### src/rtl/rv32im_ifu_pkg.sv
// Shared widths, reset PC, FSM encodings and the buffered response entry
// for the rv32im instruction fetch unit.
package rv32im_ifu_pkg;

    localparam int          API_ADDR_WIDTH = 32;
    localparam int          API_DATA_WIDTH = 32;
    localparam logic [31:0] API_RESET_PC   = 32'h0000_0000;
    localparam int          IFU_FIFO_DEPTH = 2;

    typedef enum logic [1:0] {
        IFU_ST_BOOT  = 2'd0,
        IFU_ST_FETCH = 2'd1,
        IFU_ST_HALT  = 2'd2
    } ifu_state_e;

    // One returned instruction as it sits in the response FIFO
    typedef struct packed {
        logic [API_DATA_WIDTH-1:0] data;
        logic                      err;
        logic [API_ADDR_WIDTH-1:0] pc;
    } ifu_rsp_t;

    // Sequential fetch step; wraps naturally at the top of the address space
    function automatic logic [API_ADDR_WIDTH-1:0] ifu_pc_inc(input logic [API_ADDR_WIDTH-1:0] pc);
        return pc + API_ADDR_WIDTH'(4);
    endfunction

endpackage

### src/rtl/rv32im_ifu_fifo.sv
// Small synchronous FIFO with flush and occupancy count. A push into a
// full FIFO is only accepted when a pop happens in the same cycle.
module rv32im_ifu_fifo #(
    parameter int WIDTH = 8,
    parameter int DEPTH = 2
) (
    input  logic                     clk_i,
    input  logic                     rst_ni,
    input  logic                     flush_i,
    input  logic                     push_i,
    input  logic [WIDTH-1:0]         wdata_i,
    input  logic                     pop_i,
    output logic [WIDTH-1:0]         rdata_o,
    output logic [$clog2(DEPTH):0]   count_o,
    output logic                     empty_o,
    output logic                     full_o
);
    localparam int AW = $clog2(DEPTH);

    logic [WIDTH-1:0] mem [DEPTH];
    logic [AW-1:0]    wr_ptr, rd_ptr;
    logic [AW:0]      count;
    logic             push_ok, pop_ok;

    assign empty_o = (count == '0);
    assign full_o  = (count == (AW+1)'(DEPTH));
    assign pop_ok  = pop_i && !empty_o;
    assign push_ok = push_i && (!full_o || pop_ok);
    assign rdata_o = mem[rd_ptr];
    assign count_o = count;

    // Storage, pointers and count; flush empties without touching storage
    always_ff @(posedge clk_i or negedge rst_ni) begin
        if (!rst_ni) begin
            for (int i = 0; i < DEPTH; i++) mem[i] <= '0;
            wr_ptr <= '0;
            rd_ptr <= '0;
            count  <= '0;
        end else if (flush_i) begin
            wr_ptr <= '0;
            rd_ptr <= '0;
            count  <= '0;
        end else begin
            if (push_ok) begin
                mem[wr_ptr] <= wdata_i;
                wr_ptr      <= wr_ptr + AW'(1);
            end
            if (pop_ok) rd_ptr <= rd_ptr + AW'(1);
            count <= count + (AW+1)'(push_ok) - (AW+1)'(pop_ok);
        end
    end

    a_no_overflow: assert property (@(posedge clk_i) disable iff (!rst_ni)
        !(push_i && full_o && !pop_i && !flush_i));

endmodule

### src/rtl/rv32im_ifu.sv
// Instruction fetch unit: owns the PC, issues credit-limited in-order fetches,
// buffers responses for decode and handles branch redirects by flushing
// buffered state and dropping responses still in flight.
module rv32im_ifu
    import rv32im_ifu_pkg::*;
#(
    parameter logic [API_ADDR_WIDTH-1:0] RESET_PC   = API_RESET_PC,
    parameter int                        FIFO_DEPTH = IFU_FIFO_DEPTH
) (
    input  logic                      clk_i,
    input  logic                      rst_ni,
    input  logic                      redirect_i,
    input  logic [API_ADDR_WIDTH-1:0] redirect_pc_i,
    output logic                      imem_req_valid_o,
    input  logic                      imem_req_ready_i,
    output logic [API_ADDR_WIDTH-1:0] imem_req_addr_o,
    input  logic                      imem_rsp_valid_i,
    input  logic [API_DATA_WIDTH-1:0] imem_rsp_data_i,
    input  logic                      imem_rsp_err_i,
    output logic                      inst_valid_o,
    input  logic                      inst_ready_i,
    output logic [API_DATA_WIDTH-1:0] inst_o,
    output logic [API_ADDR_WIDTH-1:0] inst_pc_o,
    output logic                      inst_err_o
);
    localparam int CW = $clog2(FIFO_DEPTH) + 1;

    ifu_state_e                state, next_state;
    logic [API_ADDR_WIDTH-1:0] fetch_pc;
    logic [CW-1:0]             outstanding, drop_cnt;

    logic                      redir, credit_ok, req_fire;
    logic                      rsp_accept, rsp_keep, inst_pop;
    logic [CW:0]               in_use;

    logic [API_ADDR_WIDTH-1:0] pcq_head;
    logic [CW-1:0]             pcq_count, rsp_count;
    logic                      pcq_empty, pcq_full, rsp_empty, rsp_full;
    ifu_rsp_t                  rsp_in, rsp_head;

    // Redirects only matter once the unit has left BOOT
    assign redir      = redirect_i && (state != IFU_ST_BOOT);
    // Count buffered plus in-flight words so every response has a slot
    assign in_use     = {1'b0, outstanding} + {1'b0, rsp_count};
    assign credit_ok  = in_use < (CW+1)'(FIFO_DEPTH);

    assign imem_req_valid_o = (state == IFU_ST_FETCH) && !redirect_i && credit_ok;
    assign imem_req_addr_o  = fetch_pc;
    assign req_fire         = imem_req_valid_o && imem_req_ready_i;

    // A response with nothing outstanding is illegal and simply ignored
    assign rsp_accept = imem_rsp_valid_i && (outstanding != '0);
    assign rsp_keep   = rsp_accept && (drop_cnt == '0) && !redir;

    assign inst_valid_o = !rsp_empty && !redirect_i;
    assign inst_pop     = inst_valid_o && inst_ready_i;
    assign inst_o       = rsp_head.data;
    assign inst_pc_o    = rsp_head.pc;
    assign inst_err_o   = rsp_head.err;

    assign rsp_in = '{data: imem_rsp_data_i, err: imem_rsp_err_i, pc: pcq_head};

    // PCs of live (not-to-be-dropped) requests, in issue order
    rv32im_ifu_fifo #(.WIDTH(API_ADDR_WIDTH), .DEPTH(FIFO_DEPTH)) u_pc_q (
        .clk_i   (clk_i),
        .rst_ni  (rst_ni),
        .flush_i (redir),
        .push_i  (req_fire),
        .wdata_i (fetch_pc),
        .pop_i   (rsp_keep),
        .rdata_o (pcq_head),
        .count_o (pcq_count),
        .empty_o (pcq_empty),
        .full_o  (pcq_full)
    );

    // Returned instructions waiting for decode
    rv32im_ifu_fifo #(.WIDTH($bits(ifu_rsp_t)), .DEPTH(FIFO_DEPTH)) u_rsp_q (
        .clk_i   (clk_i),
        .rst_ni  (rst_ni),
        .flush_i (redir),
        .push_i  (rsp_keep),
        .wdata_i (rsp_in),
        .pop_i   (inst_pop),
        .rdata_o (rsp_head),
        .count_o (rsp_count),
        .empty_o (rsp_empty),
        .full_o  (rsp_full)
    );

    // FSM state register
    always_ff @(posedge clk_i or negedge rst_ni) begin
        if (!rst_ni) state <= IFU_ST_BOOT;
        else         state <= next_state;
    end

    // FSM next state: halt once a faulting instruction reaches decode
    always_comb begin
        next_state = state;
        case (state)
            IFU_ST_BOOT:  next_state = IFU_ST_FETCH;
            IFU_ST_FETCH: if (!redir && inst_pop && rsp_head.err) next_state = IFU_ST_HALT;
            IFU_ST_HALT:  if (redir) next_state = IFU_ST_FETCH;
            default:      next_state = IFU_ST_BOOT;
        endcase
    end

    // PC and in-flight bookkeeping; on redirect everything in flight becomes drop
    always_ff @(posedge clk_i or negedge rst_ni) begin
        if (!rst_ni) begin
            fetch_pc    <= RESET_PC;
            outstanding <= '0;
            drop_cnt    <= '0;
        end else if (redir) begin
            fetch_pc    <= redirect_pc_i & ~API_ADDR_WIDTH'(3);
            drop_cnt    <= outstanding - CW'(rsp_accept);
            outstanding <= outstanding - CW'(rsp_accept);
        end else begin
            if (req_fire) fetch_pc <= ifu_pc_inc(fetch_pc);
            outstanding <= outstanding + CW'(req_fire) - CW'(rsp_accept);
            if (rsp_accept && (drop_cnt != '0)) drop_cnt <= drop_cnt - CW'(1);
        end
    end

    a_rsp_expected: assert property (@(posedge clk_i) disable iff (!rst_ni)
        imem_rsp_valid_i |-> (outstanding != '0));
    a_pcq_tracks:   assert property (@(posedge clk_i) disable iff (!rst_ni)
        pcq_count == (outstanding - drop_cnt));
    a_pcq_room:     assert property (@(posedge clk_i) disable iff (!rst_ni)
        req_fire |-> !pcq_full);
    a_pcq_has_pc:   assert property (@(posedge clk_i) disable iff (!rst_ni)
        rsp_keep |-> !pcq_empty);
    a_rsp_room:     assert property (@(posedge clk_i) disable iff (!rst_ni)
        rsp_keep |-> !(rsp_full && !inst_pop));

endmodule

### config.mk
export PLATFORM = asap7
export DESIGN_NAME = rv32im_ifu
export DESIGN_NICKNAME = d
export VERILOG_FILES = /design/src/rtl/rv32im_ifu_pkg.sv /design/src/rtl/rv32im_ifu_fifo.sv /design/src/rtl/rv32im_ifu.sv
export SDC_FILE = /design/constraint.sdc
export NUM_CORES = 1
export LEC_CHECK = 0
export BUFFER_PORTS_ARGS = -buffer_cell BUFx4_ASAP7_75t_R
export CAP_MARGIN = 20
export CELL_PAD_IN_SITES_DETAIL_PLACEMENT = 1
export CELL_PAD_IN_SITES_GLOBAL_PLACEMENT = 2
export CORE_UTILIZATION = 43
export CORNER = TC
export CTS_BUF_LIST = BUFx16f_ASAP7_75t_R
export DETAILED_ROUTE_END_ITERATION = 10
export PLACE_DENSITY = 0.86
export RECOVER_POWER = 100
export SKIP_CTS_REPAIR_TIMING = 1
export SYNTH_ARGS = -nofsm -noshare
export SYNTH_HDL_FRONTEND = slang
export SYNTH_SLANG_ARGS = --single-unit
export TNS_END_PERCENT = 30
### constraint.sdc
# times in ps, capacitances in fF
create_clock -name clk_i -period 730 [get_ports clk_i]
set_input_delay 109.5 -clock clk_i [delete_from_list [all_inputs] [get_ports clk_i]]
set_output_delay 109.5 -clock clk_i [all_outputs]
set_load 0.5 [all_outputs]
# After elaboration in Yosys (flattened, before gate mapping)
# Index checks and enable logic that the tools add are counted.
dict set report classes {
  n_lt_le_gt_ge 7
  bitwise 5
  eq_ne 6
  n_shift 0
  mul 0
  reduce_logical 42
  muxes 30
  addsub 14
  div 0
}
# cell n
set ops {}
lappend ops {{$mux W65} 4}
lappend ops {{$mux W32} 6}
lappend ops {{$bwmux W130} 1}
lappend ops {{$demux W65 S1} 1}
lappend ops {{$bwmux W64} 1}
lappend ops {{$add A32 B3 Y32 const B} 1}
lappend ops {{$demux W32 S1} 1}
lappend ops {{$logic_and A1 B1 Y1} 18}
lappend ops {{$reduce_bool A2 Y1} 9}
lappend ops {{$mux W2} 7}
lappend ops {{$ge A2 B2 Y1 const B} 4}
lappend ops {{$logic_not A2 Y1} 4}
lappend ops {{$mux W1} 8}
lappend ops {{$not A1 Y2} 4}
lappend ops {{$sub A2 B1 Y2} 4}
lappend ops {{$add A2 B1 Y2} 3}
lappend ops {{$eq A2 B2 Y1 const B} 3}
lappend ops {{$logic_not A1 Y1} 6}
lappend ops {{$pmux W2 S3} 1}
lappend ops {{$reduce_and A2 Y1} 3}
lappend ops {{$add A1 B1 Y1 const B} 4}
lappend ops {{$lt A2 B1 Y1 const B} 2}
lappend ops {{$add A2 B2 Y3} 1}
lappend ops {{$lt A3 B2 Y1 const B} 1}
lappend ops {{6 further kinds} 7}
dict set report totals {
  ram_bits 0
  regBits 240
  wordCells 118
  latch_bits 0
  inputBits 71
  n_memories 0
  rom_bits 0
}

# Depth between registers and ports, before layout
# Gate-level depths: netlist of the first run.
dict set report depth {
  depth_word 10
  depth_mapped 8
}

# Cells and area by module
# From an unflattened synthesis of the first run, not the netlist that was laid out.
dict set report unflattened {
  cells_unflattened 1337
  hier_area_um2 189.292
}
# mod n_inst seq_area_each_um2 area_each_um2 cells_per_inst
set modules_own_cells {}
lappend modules_own_cells {{rv32im_ifu_fifo at u_rsp_q} 1 50.797 101.039 677}
lappend modules_own_cells {{rv32im_ifu_fifo at u_pc_q} 1 25.777 52.371 377}
lappend modules_own_cells {rv32im_ifu 1 13.647 35.881 283}

# Least setup slack after synthesis of the first run
# Ideal clock, no wire load.
dict set report synth_timing {
  path_kind {input-to-reg}
  from {input port redirect_i}
  to {register fetch_pc[26], in the netlist imem_req_addr_o[26]}
  path_buffers 2
  setup_ps 20.5
  arrival_time_ps 324.1
  path_stages 8
  path_slack_ps 385.4
  cell_sequence {BUFx6f -> OR2x2 -> OR4x2 -> INVx4 -> AND2x4 -> BUFx6f -> AND5x1 -> AO221x2}
}
dict set report synth_between {
  elab_chain_len 5
}
# element line
set synth_lines {}
lappend synth_lines {{start, declared} rv32im_ifu.sv:12} ;# input logic redirect_i,
lappend synth_lines {{$logic_not A1 Y1} rv32im_ifu.sv:47} ;# assign imem_req_valid_o = (state == IFU_ST_FETCH) && !redirect_i && credit_ok;
lappend synth_lines {{$logic_and A1 B1 Y1 (2 in a row)} rv32im_ifu.sv:47}
lappend synth_lines {{net imem_req_valid_o} rv32im_ifu.sv:14} ;# output logic imem_req_valid_o,
lappend synth_lines {{$logic_and A1 B1 Y1} rv32im_ifu.sv:49} ;# assign req_fire = imem_req_valid_o && imem_req_ready_i;
lappend synth_lines {{$reduce_bool A2 Y1 (no line)} -}
lappend synth_lines {{end signal, assigned} rv32im_ifu.sv:115} ;# fetch_pc <= redirect_pc_i & ~API_ADDR_WIDTH'(3);
lappend synth_lines {{end signal, assigned} rv32im_ifu.sv:119} ;# if (req_fire) fetch_pc <= ifu_pc_inc(fetch_pc);
lappend synth_lines {{end, declared} rv32im_ifu.sv:29} ;# logic [API_ADDR_WIDTH-1:0] fetch_pc;
# The timed path passes the listed nets, and every way through them passes these cells.
# A chain may end at the register's enable or synchronous reset.

==> results of run 1 <==
## final cells by class
class	count	area (um^2)	share of cell area (%)
tap	148	4.32	2.09
multi-input combinational	770	75.8	36.6
tie	234	10.2	4.95
timing repair buffer	178	17.8	8.61
inverter	144	6.31	3.05
clock inverter	9	0.510	0.247
sequential	230	87.2	42.1
clock buffer	15	4.81	2.32
## metal layers
layer | track usage (%) | up-vias
M7 | 0 | -
M4 | 2.48 | 104
M5 | 1.84 | 3
M3 | 17.3 | 576
M6 | 0 | 0
M2 | 24.3 | 6889
M1 | - | 4524
## registers in the layout, summed over array words and instances, names as in the netlist, 2 cells and up
register / count
imem_req_addr_o: 30
u_rsp_q.count_o: 2
outstanding: 2
u_rsp_q.mem: 126
u_pc_q.count_o: 2
state: 2
u_pc_q.mem: 60
drop_cnt: 2
## cells by family (layout without fill, tap and decap cells)
kind of cell    after synthesis  in the layout  synth area share, %
buf+inv                     234            346                 7.62
flops                       230            230                 49.4
simple gates                353            353                 18.0
other cells                   2            234               0.0495
xor+xnor                      9              9                0.817
compound gates              408            408                 24.1
## cell usage after synthesis, drive strengths merged
master	instances	share of area (%)
OA21	255	15
DFFASRHQN	230	49
NAND2	228	11
INV	144	3.6
BUF	90	4.0
AO21	69	3.4
AND3	42	2.2
AOI21	32	2.1
AO32	19	1.3
NOR2	19	0.94
OR3	16	0.80
OR4	15	0.88
AND2	11	0.58
OA211	10	0.66
XNOR2	9	0.82
AO221	8	0.69
AND4	7	0.40
OR2	7	0.36
OAI21	6	0.40
AND5	4	0.26
OR5	3	0.20
AO211	2	0.26
AO22	2	0.15
AOI211	2	0.20
AO222	1	0.099
AOI22	1	0.083
NOR3	1	0.091
OAI22	1	0.083
TIEHI	1	0.025
TIELO	1	0.025
## power breakdown
group          internal [mW]  switching, mW
Sequential             0.626          0.140
Clock                  0.145          0.131
Combinational          0.465          0.314
Total                   1.24          0.585
## final timing paths
check	start	to	depth (start not counted)
worst max-delay path	rst_ni	u_rsp_q.mem[23]	2
max in group clk_i	state[0]	u_pc_q.mem[44]	7
worst min-delay path	u_pc_q.mem[39]	u_pc_q.mem[39]	1
worst min register to register	u_pc_q.mem[39]	u_pc_q.mem[39]	1
min in group asynchronous	rst_ni	state[1]	1
worst max register to register	state[0]	u_pc_q.mem[44]	7
## metrics by stage
stage,cells,power (mW),hold WS (ps)
2_1_floorplan,1468,1.35,56.9
3_3_place_gp,1704,1.55,58.7
3_5_place_dp,1704,1.56,59.1
4_1_cts,1728,1.84,50.4
5_1_grt,1728,1.89,60.3
6_report,1728,1.82,57.8
==> results.toml, run 1 <==
[run_status]
status = "finished, violations left"
failed_checks = "capacitance limit, slew limit"

[synth]
synthCells = 1236
synth_area_um2 = 177
synth_cell_types = 40
synth-seq-cells = 230
synth-seq-area-share_pct = 49.4
ys_warn_count = 1
synth_area_per_cell_um2 = 0.143

[floorplan]
fp.dieH_um = 22.3
die_area_um2 = 496
die_w_um = 22.3
start_util_pct = 43.8
placementRows = 74
core_area_um2 = 404
ios = 170

[route]
vias = 12100
drtAntennaViolNets = 0
via_per_inst = 7.00
drt_iter0_markers = 304
m4_length_um = 341
wl_m2_um = 1660
drcViolationCount = 0
wl_per_cell_um = 2.25
drtPass1Iterations = 4
wirelength_um = 3890
dr.max_layer_used = "M6"
m3_length_um = 1790

[finish]
layout.nets = 1644
fillCellCount = 2705
antenna_cells = 0
syn2layout_area_growth_pct = 17.1
finalCoreUtilization_pct = 51.3
fin_area_um2 = 207
layout_common_cells = "OA21x2 (255), DFFASRHQNx1 (230), TIEHIx1 (230)"
drive_above_1_share_pct = 31.8
layout_commonest_cell = "OA21x2"

[place]
place.gp.congestion = 0.541
pre_cts_ws_ps = 253
hpwl_um = 2720
placed_area_um2 = 202
io_buffers = 163

[worst_hold_path]
hold_path_class = "flop to flop"

[sta]
min_period_ps = 544
final_max_slew_viol_count = 233
rsz0062_at_grt = "false"
skew_ps = 7.33
slew_headroom_pct = -102
finalSetupTns_ps = 0
hold_viol = 0
setup_slack_ps = 186
fin_crit_sh_pct = 74.5
tightest_slew_ps = 645
fmax_ghz = 1.84
setup_viol = 0

[global_route]
grt_max_degree = 143
grt_pass1_wl_um = 6120
grt_pass1_vias = 11300
grt_overflow = 0
gr-usage-all-layers_pct = 9.32

[clock_tree]
clkTransAtPathRegs_ps = 16
clock_path_buffers = 3
cts-htree-levels = 1
cts.sinks = 230
cts_tree = "done"
clock-root-buffer = "BUFx16f"
clk_latency_ps = 69
cts_made_buffers = 15

[worst_setup_path]
arrival_ps = 640
cp-start-kind = "input pin"
r2r_slack_ps = 193
crit_fanout = 142
cp_top_family = "buffers and inverters"
path_cells = "BUFx2, BUFx2"
cpMaxStageDelayCell = "BUFx2"
crit_required_ps = 826
path_buf_inv = 2
critPathKind = "input pin to async pin"
critPathMaxStageDelay_ps = 285
cp-end-kind = "async pin"
crit_top_cell = "BUFx2"

[power_and_ir_drop]
power.density_nw_per_um2 = 8800
p_leak_nw = 140
irDropWorstVdd_mv = 2.52

[run]
cap_viol_max_count = 1
Power figures use the tool's default switching activity.
==> inputs of run 2 (changes only) <==
- CORE_UTILIZATION: 43 -> 40
- PLACE_DENSITY: 0.86 -> 0.8
- clock period: 730 -> 565 ps (I/O delays scaled with it)
==> results.toml, run 2 (synthesized netlist as in run 1, its figures left out) <==
[finish]
layout_commonest_cell = "OA21x2"
layout.nets = 1645
layout_common_cells = "OA21x2 (255), DFFASRHQNx1 (230), TIEHIx1 (230)"
drive_above_1_share_pct = 31.8
syn2layout_area_growth_pct = 17.1
regArea_um2 = 87.2
regMostFlops = "u_rsp_q.mem"
antenna_cells = 0
multiInputGateArea_um2 = 75.6
finalCoreUtilization_pct = 47.5
fillCellCount = 2833
largest_register_ffs = 126

[sta]
min_period_ps = 476
setup_viol = 0
final_max_slew_viol_count = 267
hold_viol = 0
tightest_slew_ps = 489
fmax_ghz = 2.10
setup_slack_ps = 88.6
fin_crit_sh_pct = 84.3
skew_ps = 7.75
rsz0062_at_grt = "false"
slew_headroom_pct = -52.8
finalSetupTns_ps = 0

[power_and_ir_drop]
irDropWorstVdd_mv = 3.03
p_seq_share_pct = 42.1
p_leak_nw = 140
power.density_nw_per_um2 = 11400
switching_share_pct = 32.1
switchingPower_uw = 754
power_mw = 2.35
p_comb_share_pct = 42.8
clkPwrFrac_pct = 15.1
p_int_mw = 1.60

[route]
via_per_inst = 6.99
wl_m2_um = 1740
drtAntennaViolNets = 0
vias = 12100
wl_per_cell_um = 2.28
drtPass1Iterations = 4
drt_iter0_markers = 280
m3_length_um = 1820
m4_length_um = 296
drcViolationCount = 0
wirelength_um = 3960
dr.max_layer_used = "M5"

[run_status]
failed_checks = "slew limit"
status = "finished, violations left"

[place]
pre_cts_ws_ps = 153
place.gp.congestion = 0.533
io_buffers = 163
hpwl_um = 2760

[global_route]
grt_overflow = 0
grt_pass1_wl_um = 6160
grt_max_degree = 100
gr-usage-all-layers_pct = 8.91
grt_pass1_vias = 11300

[floorplan]
core_area_um2 = 436
placementRows = 77
ios = 170
fp.dieH_um = 23.0
start_util_pct = 40.6
die_area_um2 = 530
die_w_um = 23.0

[clock_tree]
cts_made_buffers = 15
cts.sinks = 230
clock_path_buffers = 3
clk_latency_ps = 69
clock-root-buffer = "BUFx16f"
cts_tree = "done"
cts-htree-levels = 1
clkTransAtPathRegs_ps = 16

[worst_setup_path]
cpMaxStageDelayCell = "BUFx3"
crit_fanout = 96
arrival_ps = 523
critPathMaxStageDelay_ps = 95
path_cells = "NAND2x1, AO211x2, OR4x1, BUFx3, OA21x2"
cp-start-kind = "flop"
critPathKind = "flop to flop"
cp-end-kind = "flop"
crit_required_ps = 612

[run]
cap_viol_max_count = 0

[worst_hold_path]
hold_path_class = "input pin to flop"
==> run 2: worst max-delay path: cells and delay by family (launching register included) <==
kind	cells	cell delay, ps
DFF	1	77
and+or+nand+nor	2	89
AOI/OAI and AO/OA	2	119
buffers and inverters	1	95
==> run 2: worst paths after layout <==
check / startpoint / to / slack [ps] / cells past startpoint
min: redirect_pc_i[22] / imem_req_addr_o[22] / 43 / 3
max reg2reg: state[0] / u_rsp_q.mem[109] / 89 / 5
min reg2reg: u_pc_q.mem[60] / u_pc_q.mem[60] / 58 / 1
max in group asynchronous: rst_ni / u_pc_q.mem[5] / 126 / 2
max: state[0] / u_rsp_q.mem[109] / 89 / 5
min in group asynchronous: rst_ni / state[1] / 106 / 1
==> run 2: per-stage QoR <==
step / instances / area (um^2) / hold WS [ps]
2_1_floorplan: 1468 / 187 / 56.9
3_3_place_gp: 1711 / 203 / 58.7
3_5_place_dp: 1711 / 203 / 59.0
4_1_cts: 1732 / 208 / 28.6
5_1_grt: 1732 / 207 / 40.6
6_report: 1732 / 207 / 42.9
==> run 2: power groups by stage <==
stage	Combinational, mW	Sequential (mW)	Clock, mW
4_1_cts	1.02	0.991	0.361
2_1_floorplan	0.777	0.971	0
3_3_place_gp	1.01	0.997	0
3_5_place_dp	1.02	1.00	0
5_1_grt	1.07	1.01	0.374
6_report	1.01	0.989	0.355
==> run 2: per-layer routing <==
layer  vias up  track usage, %
M6           0               0
M1        4523               -
M7           -               0
M5           0            1.85
M2        6983            23.0
M3         497            17.0
M4         111            1.95
==> run 2: final cells by class <==
class	count	share of cell area [%]
sequential	230	42.1
multi-input combinational	770	36.6
timing repair buffer	179	8.65
tie	234	4.95
inverter	144	3.05
clock buffer	15	2.33
tap	154	2.17
clock inverter	6	0.169
